==> src/rtl/pcileech_eth_rmii_tx.sv <==
// rtl/pcileech_eth_rmii_tx.sv - RMII transmit framer: preamble/SFD, LSB-first dibits, pad to 60, IFG.
// Define PCILEECH_ETH_TX_FCS_EN to append a generated CRC-32 FCS; otherwise the source supplies it.
module pcileech_eth_rmii_tx #(
  parameter int IFG_BYTES = 12
) (
  input  logic       clk,
  input  logic       rst,
  input  logic [7:0] s_tdata,
  input  logic       s_tvalid,
  input  logic       s_tlast,
  output logic       s_tready,
  output logic       eth_tx_en,
  output logic [1:0] eth_tx_data,
  output logic       busy,
  output logic       underrun
);

  localparam logic [2:0] S_IDLE     = 3'd0;
  localparam logic [2:0] S_PREAMBLE = 3'd1;
  localparam logic [2:0] S_SFD      = 3'd2;
  localparam logic [2:0] S_DATA     = 3'd3;
  localparam logic [2:0] S_PAD      = 3'd4;
`ifdef PCILEECH_ETH_TX_FCS_EN
  localparam logic [2:0] S_FCS      = 3'd5;
`endif
  localparam logic [2:0] S_IFG      = 3'd6;
  localparam logic [2:0] S_DISCARD  = 3'd7;

  // IFG state is one cycle short; the IDLE cycle before the next preamble completes the gap.
  localparam logic [9:0]  IFG_LAST  = 10'(4 * IFG_BYTES - 2);
  localparam logic [10:0] MIN_BYTES = 11'd60;

  logic [2:0]  state_q, state_d;
  logic [9:0]  cnt_q, cnt_d;
  logic [1:0]  dib_q, dib_d;
  logic [7:0]  sh_q, sh_d;
  logic        last_q, last_d;
  logic [10:0] byte_cnt_q, byte_cnt_d;
  logic        tx_en_q, tx_en_d;
  logic [1:0]  txd_q, txd_d;
  logic        underrun_q, underrun_d;

  logic        load_en;
  logic [7:0]  load_val;
  logic        load_last;

`ifdef PCILEECH_ETH_TX_FCS_EN
  logic [31:0] crc_q, crc_d;
  logic [31:0] fcs_q, fcs_d;

  function automatic logic [31:0] crc32_byte(input logic [31:0] crc, input logic [7:0] data);
    logic [31:0] c;
    c = crc ^ {24'h000000, data};
    for (int i = 0; i < 8; i++) begin
      c = c[0] ? ((c >> 1) ^ 32'hEDB88320) : (c >> 1);
    end
    return c;
  endfunction
`endif

  always_comb begin
    s_tready = 1'b0;
    case (state_q)
      S_SFD:     s_tready = (cnt_q == 10'd3);
      S_DATA:    s_tready = (dib_q == 2'd3) && !last_q;
      S_DISCARD: s_tready = 1'b1;
      default:   s_tready = 1'b0;
    endcase
  end

  // Outputs are registered from the next-cycle decision so the wire shows the current state.
  always_comb begin
    state_d    = state_q;
    cnt_d      = cnt_q;
    dib_d      = dib_q + 2'd1;
    sh_d       = {2'b00, sh_q[7:2]};
    last_d     = last_q;
    byte_cnt_d = byte_cnt_q;
    tx_en_d    = 1'b0;
    txd_d      = 2'b00;
    underrun_d = 1'b0;
    load_en    = 1'b0;
    load_val   = s_tdata;
    load_last  = s_tlast;
`ifdef PCILEECH_ETH_TX_FCS_EN
    crc_d      = crc_q;
    fcs_d      = {2'b00, fcs_q[31:2]};
`endif
    case (state_q)
      S_IDLE: begin
        cnt_d      = 10'd0;
        byte_cnt_d = 11'd0;
        if (s_tvalid) begin
          state_d = S_PREAMBLE;
          tx_en_d = 1'b1;
          txd_d   = 2'b01;
`ifdef PCILEECH_ETH_TX_FCS_EN
          crc_d   = 32'hFFFFFFFF;
`endif
        end
      end
      S_PREAMBLE: begin
        tx_en_d = 1'b1;
        txd_d   = 2'b01;
        if (cnt_q == 10'd27) begin
          state_d = S_SFD;
          cnt_d   = 10'd0;
        end else begin
          cnt_d = cnt_q + 10'd1;
        end
      end
      S_SFD: begin
        if (cnt_q != 10'd3) begin
          tx_en_d = 1'b1;
          txd_d   = (cnt_q == 10'd2) ? 2'b11 : 2'b01;
          cnt_d   = cnt_q + 10'd1;
        end else if (s_tvalid) begin
          state_d = S_DATA;
          load_en = 1'b1;
        end else begin
          state_d    = S_DISCARD;
          underrun_d = 1'b1;
        end
      end
      S_DATA, S_PAD: begin
        if (dib_q != 2'd3) begin
          tx_en_d = 1'b1;
          txd_d   = sh_q[1:0];
        end else if (!last_q) begin
          if (s_tvalid) begin
            load_en = 1'b1;
          end else begin
            state_d    = S_DISCARD;
            underrun_d = 1'b1;
          end
        end else if (byte_cnt_q < MIN_BYTES) begin
          state_d   = S_PAD;
          load_en   = 1'b1;
          load_val  = 8'h00;
          load_last = 1'b1;
        end else begin
`ifdef PCILEECH_ETH_TX_FCS_EN
          state_d = S_FCS;
          cnt_d   = 10'd0;
          tx_en_d = 1'b1;
          txd_d   = ~crc_q[1:0];
          fcs_d   = {2'b00, ~crc_q[31:2]};
`else
          state_d = S_IFG;
          cnt_d   = 10'd0;
`endif
        end
      end
`ifdef PCILEECH_ETH_TX_FCS_EN
      S_FCS: begin
        if (cnt_q == 10'd15) begin
          state_d = S_IFG;
          cnt_d   = 10'd0;
        end else begin
          tx_en_d = 1'b1;
          txd_d   = fcs_q[1:0];
          cnt_d   = cnt_q + 10'd1;
        end
      end
`endif
      S_IFG: begin
        if (cnt_q == IFG_LAST) begin
          state_d = S_IDLE;
          cnt_d   = 10'd0;
        end else begin
          cnt_d = cnt_q + 10'd1;
        end
      end
      S_DISCARD: begin
        if (s_tvalid && s_tlast) begin
          state_d = S_IFG;
          cnt_d   = 10'd0;
        end
      end
      default: state_d = S_IDLE;
    endcase

    if (load_en) begin
      tx_en_d = 1'b1;
      txd_d   = load_val[1:0];
      sh_d    = {2'b00, load_val[7:2]};
      dib_d   = 2'd0;
      last_d  = load_last;
      if (byte_cnt_q != 11'h7FF) begin
        byte_cnt_d = byte_cnt_q + 11'd1;
      end
`ifdef PCILEECH_ETH_TX_FCS_EN
      crc_d = crc32_byte(crc_q, load_val);
`endif
    end
  end

  always_ff @(posedge clk) begin
    if (rst) begin
      state_q    <= S_IDLE;
      cnt_q      <= 10'd0;
      dib_q      <= 2'd0;
      sh_q       <= 8'h00;
      last_q     <= 1'b0;
      byte_cnt_q <= 11'd0;
      tx_en_q    <= 1'b0;
      txd_q      <= 2'b00;
      underrun_q <= 1'b0;
`ifdef PCILEECH_ETH_TX_FCS_EN
      crc_q      <= 32'hFFFFFFFF;
      fcs_q      <= 32'h00000000;
`endif
    end else begin
      state_q    <= state_d;
      cnt_q      <= cnt_d;
      dib_q      <= dib_d;
      sh_q       <= sh_d;
      last_q     <= last_d;
      byte_cnt_q <= byte_cnt_d;
      tx_en_q    <= tx_en_d;
      txd_q      <= txd_d;
      underrun_q <= underrun_d;
`ifdef PCILEECH_ETH_TX_FCS_EN
      crc_q      <= crc_d;
      fcs_q      <= fcs_d;
`endif
    end
  end

  assign eth_tx_en   = tx_en_q;
  assign eth_tx_data = txd_q;
  assign underrun    = underrun_q;
  assign busy        = (state_q != S_IDLE);

endmodule

==> config.mk <==
export PLATFORM = ihp-sg13g2
export DESIGN_NAME = pcileech_eth_rmii_tx
export DESIGN_NICKNAME = d
export VERILOG_FILES = /design/src/rtl/pcileech_eth_rmii_tx.sv
export SDC_FILE = /design/constraint.sdc
export NUM_CORES = 1
export LEC_CHECK = 0
export ABC_AREA = 1
export BUFFER_PORTS_ARGS = -buffer_cell sg13g2_buf_2
export CAP_MARGIN = 15
export CELL_PAD_IN_SITES_DETAIL_PLACEMENT = 1
export CELL_PAD_IN_SITES_GLOBAL_PLACEMENT = 2
export CORE_UTILIZATION = 38
export CTS_CLUSTER_DIAMETER = 100
export DETAILED_ROUTE_END_ITERATION = 7
export GPL_TIMING_DRIVEN = 0
export HOLD_SLACK_MARGIN = 0.12
export PLACE_DENSITY = 0.82
export SLEW_MARGIN = 20
export SYNTH_ARGS = -nofsm -noshare
export SYNTH_HDL_FRONTEND = slang
export SYNTH_SLANG_ARGS = --single-unit
==> constraint.sdc <==
create_clock -name clk -period 1.4 [get_ports clk]
set_input_delay 0.07 -clock clk [delete_from_list [all_inputs] [get_ports clk]]
set_output_delay 0.07 -clock clk [all_outputs]
set_load 0.05 [all_outputs]
==> metrics.log, run 1 <==
INFO  metric drv_slew = 0
INFO  metric worst_hold_path_type = flip-flop to flip-flop
INFO  metric start_util = 38.9%
INFO  metric length_of_routed_wiring_on_metal2 = 5240 um
INFO  metric route.detailed.wl_per_inst = 20.8 um
INFO  metric floorplan.rows = 27
INFO  metric fin_cells = 417
INFO  metric tightestPinTransition = 266 ps
INFO  metric post-route-period-util = 96.1%
INFO  metric final_layout_size_suffix_gt1_share = 17.3%
INFO  metric synth-seq-cells = 37
INFO  metric post-route-worst-setup-slack = between 50 and 60 ps
INFO  metric pins_over_their_fanout_limit = 0
INFO  metric internal-power = 2090 uW
INFO  metric die_w = 139 um
INFO  metric routed_wl = 8690 um
INFO  metric power_per_cell_area = 585 nW/um^2
INFO  metric placed_cells = between 300 and 400
INFO  metric critical_path.startpoint_type = flip-flop
INFO  metric seq_area_frac_synth = 44.1%
INFO  metric wl_metal3 = ~3400 um
INFO  metric max_cap_viol_count = 0
INFO  metric final-hold-violation-count = 0
INFO  metric n_tap_cell = 0
INFO  metric drt_iter0_drc = 81
INFO  metric grt_first_pass_wirelength = 13700 um
INFO  metric clock_power_share = 16.9%
INFO  metric timing.slew.headroom = 89.4%
INFO  metric dr_wl_metal4 = 52 um
INFO  metric setup_viol = 0
INFO  metric avgViaCountPerCell = approximately 5.2
INFO  metric timing.setup.critical_path_class = flip-flop to flip-flop
INFO  metric outcome = finished clean
INFO  metric core_area = 10600 um^2
INFO  metric syn_area = 4110 um^2
INFO  metric post-synth-top-area-fraction = roughly 44%
INFO  metric antenna-diode-count = 0
INFO  metric grt_antenna_before_repair = 0
INFO  metric yosys_warnings = 1
INFO  metric cts_num_sinks = 37
INFO  metric drt_pass1_iterations = 4
INFO  metric yosys.area.top_type = sg13g2_dfrbpq_1
INFO  metric number_of_primary_i_o_pins = 18
INFO  metric max_freq = 743 MHz
INFO  metric power.static_leakage = 0.321 uW
INFO  metric synth.distinct_cells = 27
INFO  metric required_time_at_the_endpoint_of_the_critical_path = 1500 ps
INFO  metric syn-mean-instance-area = 12.9 um^2
INFO  metric share_comb_of_total_power = 29.7%
INFO  metric grt_max_degree = 9
INFO  metric post-place-ws = -133 ps
INFO  metric nets = 428
INFO  metric postSynthCellCount = 318
INFO  metric antenna_violating_nets_post_route = 0
INFO  metric critPathMaxFanout = 8
INFO  metric detailedPlacementHpwl = 6520 um
INFO  metric final.hold.worst_slack = 276 ps
INFO  metric htree_num_levels = 3
INFO  metric vias = approximately 2200
INFO  metric vdd_ir_drop_max = 10100 uV
INFO  metric switching_share = between 30 and 40%
INFO  metric cts.path.max_buffers = 2
INFO  metric grt_overflow_total = 0
INFO  metric layout-area-overhead-vs-synth = 24.4%
INFO  metric fin_util = 48.3%
INFO  metric worst_clock_skew = ~3.5 ps
INFO  metric cp_data_arrival_time = 1440 ps
INFO  metric grt.total_usage = roughly 6.3%
INFO  metric tritoncts = built
INFO  metric cts.reportedPaths.clkPinSlew = 40 ps
INFO  metric p_sw = 904 uW
INFO  metric post-route-min-period = 1350 ps
INFO  metric die-area = between 15000 and 20000 um^2
INFO  metric dieHeight = 139 um
INFO  metric layout.filler_cells = 800
INFO  metric clk-insertion-delay-late = 230 ps
INFO  metric critPathCaptureType = flip-flop
INFO  metric first_global_vias = about 2300
INFO  metric route.detailed.drc = 0
INFO  metric cts_buffers = 9
INFO  metric sequentialPowerShare = 53.4%
INFO  metric io_buffer_count = 17
INFO  metric root_buffer = sg13g2_buf_4
INFO  metric gpl.final_weighted_congestion = 0.452
INFO  metric synth_top_cells_by_area = sg13g2_dfrbpq_1 (44%), sg13g2_nand2_1 (15%), sg13g2_nor2_1 (6.9%), sg13g2_a21oi_1 (6.2%), sg13g2_inv_1 (4.4%)
worst max-delay path, cell delays in order (launching register included):
cell	delay, ps
sg13g2_dfrbpq_2	230
sg13g2_inv_4	50
sg13g2_nand3_1	140
sg13g2_nand2_2	100
sg13g2_buf_1	90
sg13g2_nand3_1	140
sg13g2_nand2_1	100
sg13g2_nor2_2	60
sg13g2_buf_8	80
sg13g2_inv_2	80
sg13g2_nand2_1	60
sg13g2_a21oi_1	70
placed cells by master (no fill, tap or decap), types with 4 or more instances in the layout:
master | netlist | layout
sg13g2_dlygate4sd3_1 | 0 | 11
sg13g2_nor3_2 | 3 | 5
sg13g2_nor2_2 | 4 | 7
sg13g2_tiehi | 1 | 37
sg13g2_a21oi_1 | 28 | 28
sg13g2_inv_1 | 33 | 34
sg13g2_xnor2_1 | 6 | 6
sg13g2_dfrbpq_2 | 0 | 9
sg13g2_nand3_1 | 19 | 19
sg13g2_nand2b_1 | 4 | 4
sg13g2_nor2_1 | 39 | 36
sg13g2_o21ai_1 | 15 | 15
sg13g2_nand2_2 | 7 | 9
sg13g2_buf_2 | 0 | 18
sg13g2_buf_1 | 3 | 22
sg13g2_dfrbpq_1 | 37 | 28
sg13g2_nor3_1 | 11 | 9
sg13g2_nand2_1 | 85 | 83
sg13g2_inv_2 | 6 | 8
sg13g2_buf_4 | 1 | 11
what timing repair did:
action | in CTS | in global routing
hold endpoints to repair | 15 | 0
setup buffers | 1 | 17
hold buffers | 11 | 0
setup endpoints to repair | 25 | 33
pin swaps | 3 | 11
gates resized for setup | 5 | 17
final cells by class:
cell class              instances  area, um^2  share of cell area [%]
multi-input cells             235        2040                    39.9
clock inverters                 3        16.3                   0.319
repair buffers                 51         543                    10.6
clock buffers                   9         131                    2.55
tie cells                      37         269                    5.25
flip-flops and latches         37        1830                    35.8
plain buffers                   4        36.3                   0.709
inverters                      41         249                    4.86
registers in the layout, indices dropped and copies added (netlist names):
register / count
cnt_q: 10
state_q: 3
underrun: 1
byte_cnt_q: 11
sh_q: 6
eth_tx_en: 1
last_q: 1
dib_q: 2
eth_tx_data: 2
metal layers:
metal / vias to the layer above / global-route usage (%) / share of wire [%]
Metal1: 1202 / - / -
Metal5: - / 0 / 0
Metal4: 0 / 0 / 0.60
Metal2: 960 / 16.4 / 60
Metal3: 13 / 9.48 / 39
per-stage QoR:
step                total power (uW)  TNS, ps  cell area (um^2)
global placement                2360     -540              4530
finish                          2990        0              5110
global route                    3160     -378              5110
floorplan                       2120        0              4370
detailed placement              2360    -1440              4560
CTS                             2900        0              4910
path summary, 6_finish.rpt:
| check | start | cells past startpoint | to | slack [ps] |
|---|---|---|---|---|
| setup / recovery | state_q[0] | 11 | cnt_q[2] | 50 |
| setup reg to reg | state_q[0] | 11 | cnt_q[2] | 50 |
| hold / removal | sh_q[2] | 2 | sh_q[0] | 280 |
| hold reg to reg | sh_q[2] | 2 | sh_q[0] | 280 |
cell usage after synthesis, drive strengths merged:
library cell and instances:
a21o 1, a21oi 28, a22oi 1, and2 1, and3 3, buf 4, dfrbpq 37, inv 41
nand2 92, nand2b 4, nand3 19, nand3b 1, nand4 3, nor2 43, nor2b 3, nor3 14
o21ai 15, or2 1, tiehi 1, xnor2 6
kinds of logic (layout without fill, tap and decap cells):
family	Yosys count	in the layout	share of synthesized area, %
and+or+nand+nor	184	184	36.7
buffers and inverters	45	108	6.84
DFF	37	37	44.1
other	1	37	0.177
xor gates and xnor gates	6	6	2.12
AOI/OAI and AO/OA	45	45	10.1
power groups by stage:
stage	Clock, uW	Sequential [uW]	Combinational (uW)
floorplan	0	1640	483
global placement	0	1610	748
detailed placement	0	1610	749
CTS	525	1590	778
global route	570	1600	992
finish	505	1600	890
(Power assumes the default switching activity.)
==> inputs of run 2 (changes only) <==
--- a/config.mk
+++ b/config.mk
@@ -8,14 +8,12 @@
 export ABC_AREA = 1
 export BUFFER_PORTS_ARGS = -buffer_cell sg13g2_buf_2
 export CAP_MARGIN = 15
-export CELL_PAD_IN_SITES_DETAIL_PLACEMENT = 1
-export CELL_PAD_IN_SITES_GLOBAL_PLACEMENT = 2
-export CORE_UTILIZATION = 38
+export CORE_UTILIZATION = 45
 export CTS_CLUSTER_DIAMETER = 100
 export DETAILED_ROUTE_END_ITERATION = 7
 export GPL_TIMING_DRIVEN = 0
 export HOLD_SLACK_MARGIN = 0.12
-export PLACE_DENSITY = 0.82
+export PLACE_DENSITY = 0.64
 export SLEW_MARGIN = 20
 export SYNTH_ARGS = -nofsm -noshare
 export SYNTH_HDL_FRONTEND = slang
==> metrics.log, run 2 (same netlist as run 1, synthesis figures left out) <==
INFO  metric drt_iter0_drc = 76 (was 81)
INFO  metric critPathMaxFanout = 8 (unchanged)
INFO  metric route.detailed.drc = 0 (unchanged)
INFO  metric start_util = 47.7% (was 38.9%)
INFO  metric worst_clock_skew = 3.52 ps (was 3.53 ps)
INFO  metric antenna_violating_nets_post_route = 0 (unchanged)
INFO  metric hold_path_end = sh_q[3] (was sh_q[0])
INFO  metric worst_hold_startpoint = sh_q[5] (was sh_q[2])
INFO  metric pins_over_their_fanout_limit = 0 (unchanged)
INFO  metric cp_data_arrival_time = 1400 ps (was 1440 ps)
INFO  metric gpl.final_weighted_congestion = 0.470 (was 0.452)
INFO  metric required_time_at_the_endpoint_of_the_critical_path = 1490 ps (was 1500 ps)
INFO  metric critical_path.startpoint_type = flip-flop (unchanged)
INFO  metric routed_wl = 7270 um (was 8690 um)
INFO  metric r2r_setup_slack = 90 ps (was 50 ps)
INFO  metric avgViaCountPerCell = 5.13 (was 5.22)
INFO  metric timing.setup.critical_path_class = flip-flop to flip-flop (unchanged)
INFO  metric outcome = finished clean (unchanged)
INFO  metric floorplan.rows = 24 (was 27)
INFO  metric core_area = 8620 um^2 (was 10600 um^2)
INFO  metric cts_num_sinks = 37 (unchanged)
INFO  metric grt_antenna_before_repair = 0 (unchanged)
INFO  metric dieHeight = 131 um (was 139 um)
INFO  metric root_buffer = sg13g2_buf_4 (unchanged)
INFO  metric registers.top_by_ff_count = byte_cnt_q (unchanged)
INFO  metric worst_hold_path_type = flip-flop to flip-flop (unchanged)
INFO  metric setup_viol = 0 (unchanged)
INFO  metric grt_first_pass_wirelength = 11800 um (was 13700 um)
INFO  metric power.static_leakage = 0.242 uW (was 0.321 uW)
INFO  metric cts.reportedPaths.clkPinSlew = 40 ps (about the same)
INFO  metric die-area = 17100 um^2 (was 19300 um^2)
INFO  metric drt_pass1_iterations = 4 (unchanged)
INFO  metric largest_registers = byte_cnt_q (11), cnt_q (10), sh_q (6) (unchanged)
INFO  metric grt_max_degree = 9 (unchanged)
INFO  metric critPathCaptureType = flip-flop (unchanged)
INFO  metric post-layout-total-power = 2830 uW (was 2990 uW)
INFO  metric clk-insertion-delay-late = 220 ps (was 230 ps)
INFO  metric number_of_primary_i_o_pins = 18 (unchanged)
INFO  metric final-hold-violation-count = 0 (unchanged)
INFO  metric tritoncts = built (unchanged)
INFO  metric timing.slew.headroom = 89.0% (was 89.4%)
INFO  metric n_tap_cell = 0 (unchanged)
INFO  metric grt_overflow_total = 0 (unchanged)
INFO  metric power_per_cell_area = 566 nW/um^2 (was 585 nW/um^2)
INFO  metric r2r-start = state_q[0] (unchanged)
INFO  metric tightestPinTransition = 276 ps (was 266 ps)
INFO  metric vdd_ir_drop_max = 7360 uV (was 10100 uV)
INFO  metric die_w = 131 um (was 139 um)
INFO  metric post-route-period-util = 93.5% (was 96.1%)
INFO  metric fin_util = 58.0% (was 48.3%)
INFO  metric route.detailed.wl_per_inst = 17.9 um (was 20.8 um)
INFO  metric io_buffer_count = 17 (unchanged)
INFO  metric final_layout_size_suffix_gt1_share = 17.0% (was 17.3%)
INFO  metric layout_commonest_cell = sg13g2_nand2_1 (unchanged)
INFO  metric vias = 2088 (was 2175)
INFO  metric drv_slew = 0 (unchanged)
INFO  metric max_freq = 764 MHz (was 743 MHz)
INFO  metric detailedPlacementHpwl = 5630 um (was 6520 um)
INFO  metric layout-area-overhead-vs-synth = 21.7% (was 24.4%)
INFO  metric post-route-min-period = 1310 ps (was 1350 ps)
INFO  metric critical_path.reg2reg.endpoint = byte_cnt_q[9] (was cnt_q[2])
INFO  metric reg2reg_depth = 11 (unchanged)
INFO  metric cts_buffers = 9 (unchanged)
INFO  metric max_ffs_per_register = 11 (unchanged)
INFO  metric htree_num_levels = 3 (unchanged)
INFO  metric grt.total_usage = 6.08% (was 6.26%)
INFO  metric max_cap_viol_count = 0 (unchanged)
INFO  metric antenna-diode-count = 0 (unchanged)
INFO  metric cts.path.max_buffers = 2 (unchanged)
INFO  metric layout.filler_cells = 520 (was 800)
INFO  metric holdPathStages = 2 (unchanged)
INFO  metric layout_common_cells = sg13g2_nand2_1 (82), sg13g2_nor2_1 (37), sg13g2_tiehi (37) (was sg13g2_nand2_1 (83), sg13g2_tiehi (37), sg13g2_nor2_1 (36))
INFO  metric first_global_vias = 2115 (was 2296)
INFO  metric nets = 418 (was 428)
run 2: worst max-delay path: stages, from the launching register on:
cell,delay (ps)
sg13g2_dfrbpq_2,240
sg13g2_nand2_2,80
sg13g2_inv_2,40
sg13g2_nand2_1,60
sg13g2_nand2_2,80
sg13g2_inv_2,60
sg13g2_nor2_1,80
sg13g2_nand2_2,90
sg13g2_nand2_2,70
sg13g2_buf_4,130
sg13g2_nand2_2,120
sg13g2_o21ai_1,130
run 2: stage by stage:
| step | setup TNS, ps | instance area (um^2) | hold WS, ps | std cells | setup WS, ps |
|---|---|---|---|---|---|
| after CTS | 0 | 4900 | 277 | 399 | 2.23 |
| after global routing | -7.82 | 5000 | 287 | 407 | -7.49 |
| after global placement | 0 | 4530 | 230 | 371 | 9.68 |
| final | 0 | 5000 | 276 | 407 | 90.3 |
| after floorplan | 0 | 4370 | 166 | 354 | 163 |
| after detailed placement | -448 | 4560 | 233 | 376 | -79.4 |
run 2: worst max-delay path by stage:
stage / from / end / slack (ps) / cells past startpoint
after floorplan: state_q[0] / byte_cnt_q[8] / 160 / 8
after global placement: state_q[2] / cnt_q[4] / 10 / 9
after detailed placement: state_q[0] / byte_cnt_q[9] / -80 / 11
final: state_q[0] / byte_cnt_q[9] / 90 / 11
after CTS: state_q[2] / cnt_q[1] / 2 / 9
after global routing: cnt_q[4] / eth_tx_data[1] / -7 / 11
run 2: final cells by class:
cell class | count | area [um^2] | share of cell area (%)
flip-flops and latches | 37 | 1830 | 36.6
clock inverters | 3 | 16.3 | 0.326
multi-input cells | 235 | 2030 | 40.6
clock buffers | 9 | 131 | 2.61
inverters | 41 | 247 | 4.93
plain buffers | 4 | 36.3 | 0.725
repair buffers | 41 | 445 | 8.89
tie cells | 37 | 269 | 5.37
run 2: repair_timing:
| item | in CTS | in global routing |
|---|---|---|
| hold endpoints to repair | 15 | 0 |
| hold buffers | 11 | 0 |
| pin swaps | 0 | 8 |
| gates resized for setup | 3 | 16 |
| setup buffers | 0 | 8 |
| setup endpoints to repair | 10 | 34 |
run 2: routing by layer:
metal	GRT usage, %	wire [um]	vias up
Metal3	9.17	2970	28
Metal2	16.1	4150	879
Metal4	0	149	0
Metal1	-	-	1181
Metal5	0	0	-
run 2: power breakdown:
group          switching [uW]  internal (uW)
Combinational             519            227
Sequential               52.7           1550
Clock                     242            242
Total                     813           2020
==> inputs of run 3 (changes only) <==
==> constraint.sdc (replaced) <==
create_clock -name clk -period 1.27 [get_ports clk]
set_input_delay 0.0635 -clock clk [delete_from_list [all_inputs] [get_ports clk]]
set_output_delay 0.0635 -clock clk [all_outputs]
set_load 0.05 [all_outputs]
==> metrics.log, run 3 (same netlist as run 1, synthesis figures left out) <==
INFO  metric outcome = finished clean (unchanged)
INFO  metric max_cap_viol_count = 0 (unchanged)
INFO  metric critical_path.slowest_cell = sg13g2_dfrbpq_2 (unchanged)
INFO  metric cts_num_sinks = 37 (unchanged)
INFO  metric timing.setup.critical_path_class = flip-flop to flip-flop (unchanged)
INFO  metric floorplan.rows = 24 (unchanged)
INFO  metric post-layout-total-power = 3340 uW (was 2830 uW)
INFO  metric dr_wl_metal4 = 259 um (was 149 um)
INFO  metric largest_registers = byte_cnt_q (11), cnt_q (10), sh_q (6) (unchanged)
INFO  metric critPathCaptureType = flip-flop (unchanged)
INFO  metric drt_pass1_iterations = 4 (unchanged)
INFO  metric grt.total_usage = 6.23% (was 6.08%)
INFO  metric io_buffer_count = 17 (unchanged)
INFO  metric timing.slew.headroom = 89.0% (about the same)
INFO  metric grt_max_degree = 9 (unchanged)
INFO  metric detailedPlacementHpwl = 5630 um (unchanged)
INFO  metric vdd_ir_drop_max = 6430 uV (was 7360 uV)
INFO  metric worst_clock_skew = 2.38 ps (was 3.52 ps)
INFO  metric grt_first_pass_wirelength = 12000 um (was 11800 um)
INFO  metric routed_wl = 7970 um (was 7270 um)
INFO  metric cts_buffers = 9 (unchanged)
INFO  metric layout_common_cells = sg13g2_nand2_1 (69), sg13g2_buf_1 (41), sg13g2_tiehi (37) (was sg13g2_nand2_1 (82), sg13g2_nor2_1 (37), sg13g2_tiehi (37))
INFO  metric route.detailed.drc = 0 (unchanged)
INFO  metric grt_overflow_total = 0 (unchanged)
INFO  metric area.sequential = 1830 um^2 (about the same)
INFO  metric registers.top_by_ff_count = byte_cnt_q (unchanged)
INFO  metric cp_top_family = simple AND/OR/NAND/NOR gates (unchanged)
INFO  metric max_stage_delay = 210 ps (was 240 ps)
INFO  metric pins_over_their_fanout_limit = 0 (unchanged)
INFO  metric crit_path_cell_trace = nor2_2 -> nand2_2 -> nor2b_2 -> nand3_1 -> buf_1 -> buf_1 -> nand2_2 -> nor2_2 -> buf_8 -> inv_4 -> nand2_2 -> a21oi_2 (was nand2_2 -> inv_2 -> nand2_1 -> nand2_2 -> inv_2 -> nor2_1 -> nand2_2 -> nand2_2 -> buf_4 -> nand2_2 -> o21ai_1)
INFO  metric die-area = 17100 um^2 (unchanged)
INFO  metric max_ffs_per_register = 11 (unchanged)
INFO  metric antenna_violating_nets_post_route = 0 (unchanged)
INFO  metric multi_input_comb_area = 2130 um^2 (was 2030 um^2)
INFO  metric layout-area-overhead-vs-synth = 31.9% (was 21.7%)
INFO  metric nets = 451 (was 418)
INFO  metric drt_iter0_drc = 87 (was 76)
INFO  metric final_cell_area = 5420 um^2 (was 5000 um^2)
INFO  metric post-route-min-period = 1220 ps (was 1310 ps)
INFO  metric start_util = 47.7% (unchanged)
INFO  metric grt_antenna_before_repair = 0 (unchanged)
INFO  metric tightestPinTransition = 275 ps (was 276 ps)
INFO  metric placedInstanceArea = 4560 um^2 (unchanged)
INFO  metric post-route-period-util = 95.9% (was 93.5%)
INFO  metric antenna-diode-count = 0 (unchanged)
INFO  metric power.static_leakage = 0.221 uW (was 0.242 uW)
INFO  metric number_of_primary_i_o_pins = 18 (unchanged)
INFO  metric die_w = 131 um (unchanged)
INFO  metric rsz_0062_raised_after_global_routing = true
INFO  metric critPathMaxFanout = 8 (unchanged)
INFO  metric tritoncts = built (unchanged)
INFO  metric cts.path.max_buffers = 2 (unchanged)
INFO  metric dieHeight = 131 um (unchanged)
INFO  metric critPathBufInv = 4 (was 3)
INFO  metric critical_path.startpoint_type = flip-flop (unchanged)
INFO  metric setup_viol = 0 (unchanged)
INFO  metric clk-insertion-delay-late = 230 ps (was 220 ps)
INFO  metric route.detailed.wl_per_inst = 18.1 um (was 17.9 um)
INFO  metric required_time_at_the_endpoint_of_the_critical_path = 1370 ps (was 1490 ps)
INFO  metric first_global_vias = 2147 (was 2115)
INFO  metric root_buffer = sg13g2_buf_4 (unchanged)
INFO  metric core_area = 8620 um^2 (unchanged)
INFO  metric final-hold-violation-count = 0 (unchanged)
INFO  metric max_freq = 821 MHz (was 764 MHz)
INFO  metric fin_cells = 440 (was 407)
INFO  metric drv_slew = 0 (unchanged)
INFO  metric length_of_routed_wiring_on_metal2 = 4520 um (was 4150 um)
INFO  metric power_per_cell_area = 615 nW/um^2 (was 566 nW/um^2)
INFO  metric layout.filler_cells = 498 (was 520)
INFO  metric fin_util = 62.9% (was 58.0%)
INFO  metric htree_num_levels = 3 (unchanged)
INFO  metric n_tap_cell = 0 (unchanged)
INFO  metric placed_cells = 376 (unchanged)
INFO  metric layout_commonest_cell = sg13g2_nand2_1 (unchanged)
INFO  metric wl_metal3 = 3180 um (was 2970 um)
INFO  metric gpl.final_weighted_congestion = 0.470 (unchanged)
INFO  metric cp_data_arrival_time = 1320 ps (was 1400 ps)
INFO  metric final_layout_size_suffix_gt1_share = 23.6% (was 17.0%)
INFO  metric vias = 2298 (was 2088)
INFO  metric avgViaCountPerCell = 5.22 (was 5.13)
INFO  metric crit_path_frequent_cell = sg13g2_nand2_2 (unchanged)
INFO  metric worst_hold_path_type = flip-flop to flip-flop (unchanged)
INFO  metric cts.reportedPaths.clkPinSlew = 40 ps (about the same)
## run 3: cell types whose count changed in the layout (fill, tap and decap cells not counted), sizes merged
cell  before  now
buf       43   76
## run 3: worst paths after layout
check | start | to | slack [ps] | depth (start not counted)
max | cnt_q[5] | cnt_q[7] | 50 | 12
min | sh_q[4] | sh_q[2] | 270 | 2
max reg2reg | cnt_q[5] | cnt_q[7] | 50 | 12
min reg2reg | sh_q[4] | sh_q[2] | 270 | 2
## run 3: metal layers
| layer | track usage, % | part of all wire (%) | vias to the layer above |
|---|---|---|---|
| Metal5 | 0 | 0 | - |
| Metal4 | 0 | 3.3 | 0 |
| Metal3 | 9.23 | 40 | 46 |
| Metal2 | 16.7 | 57 | 1009 |
| Metal1 | - | - | 1243 |
## run 3: through the flow
| stage | hold slack (ps) | setup TNS, ps | setup WS, ps |
|---|---|---|---|
| after detailed placement | 226 | -3160 | -209 |
| after CTS | 277 | 0 | 1.19 |
| after floorplan | 159 | 0 | 33.2 |
| final | 274 | 0 | 52.6 |
| after global routing | 286 | -88.5 | -22.0 |
| after global placement | 224 | -1450 | -120 |
## run 3: final cells by class
class	count	share of cell area [%]
flip-flops and latches	37	33.8
clock buffers	9	2.41
inverters	41	4.79
multi-input cells	235	39.4
plain buffers	4	0.669
repair buffers	74	13.7
clock inverters	3	0.301
tie cells	37	4.95
## run 3: worst reg2reg max path: cells and delay by family (launching register included)
family | cells | stage delay, ps
simple gates | 7 | 480
flops | 1 | 210
compound gates | 1 | 70
buf+inv | 4 | 330
## run 3: where the power goes
| part | internal [uW] | switching (uW) | total [uW] |
|---|---|---|---|
| combinational | 377 | 666 | 1040 |
| sequential | 1710 | 49.9 | 1760 |
| clock | 266 | 269 | 536 |
## run 3: what timing repair did
| item | CTS | global route |
|---|---|---|
| cloned | 0 | 0 |
| setup endpoints to repair | 35 | 35 |
| pin swaps | 6 | 21 |
| gates resized for setup | 20 | 37 |
| endpoints found under the hold margin | 15 | 0 |
| setup buffers | 7 | 35 |
| hold buffers | 11 | 0 |
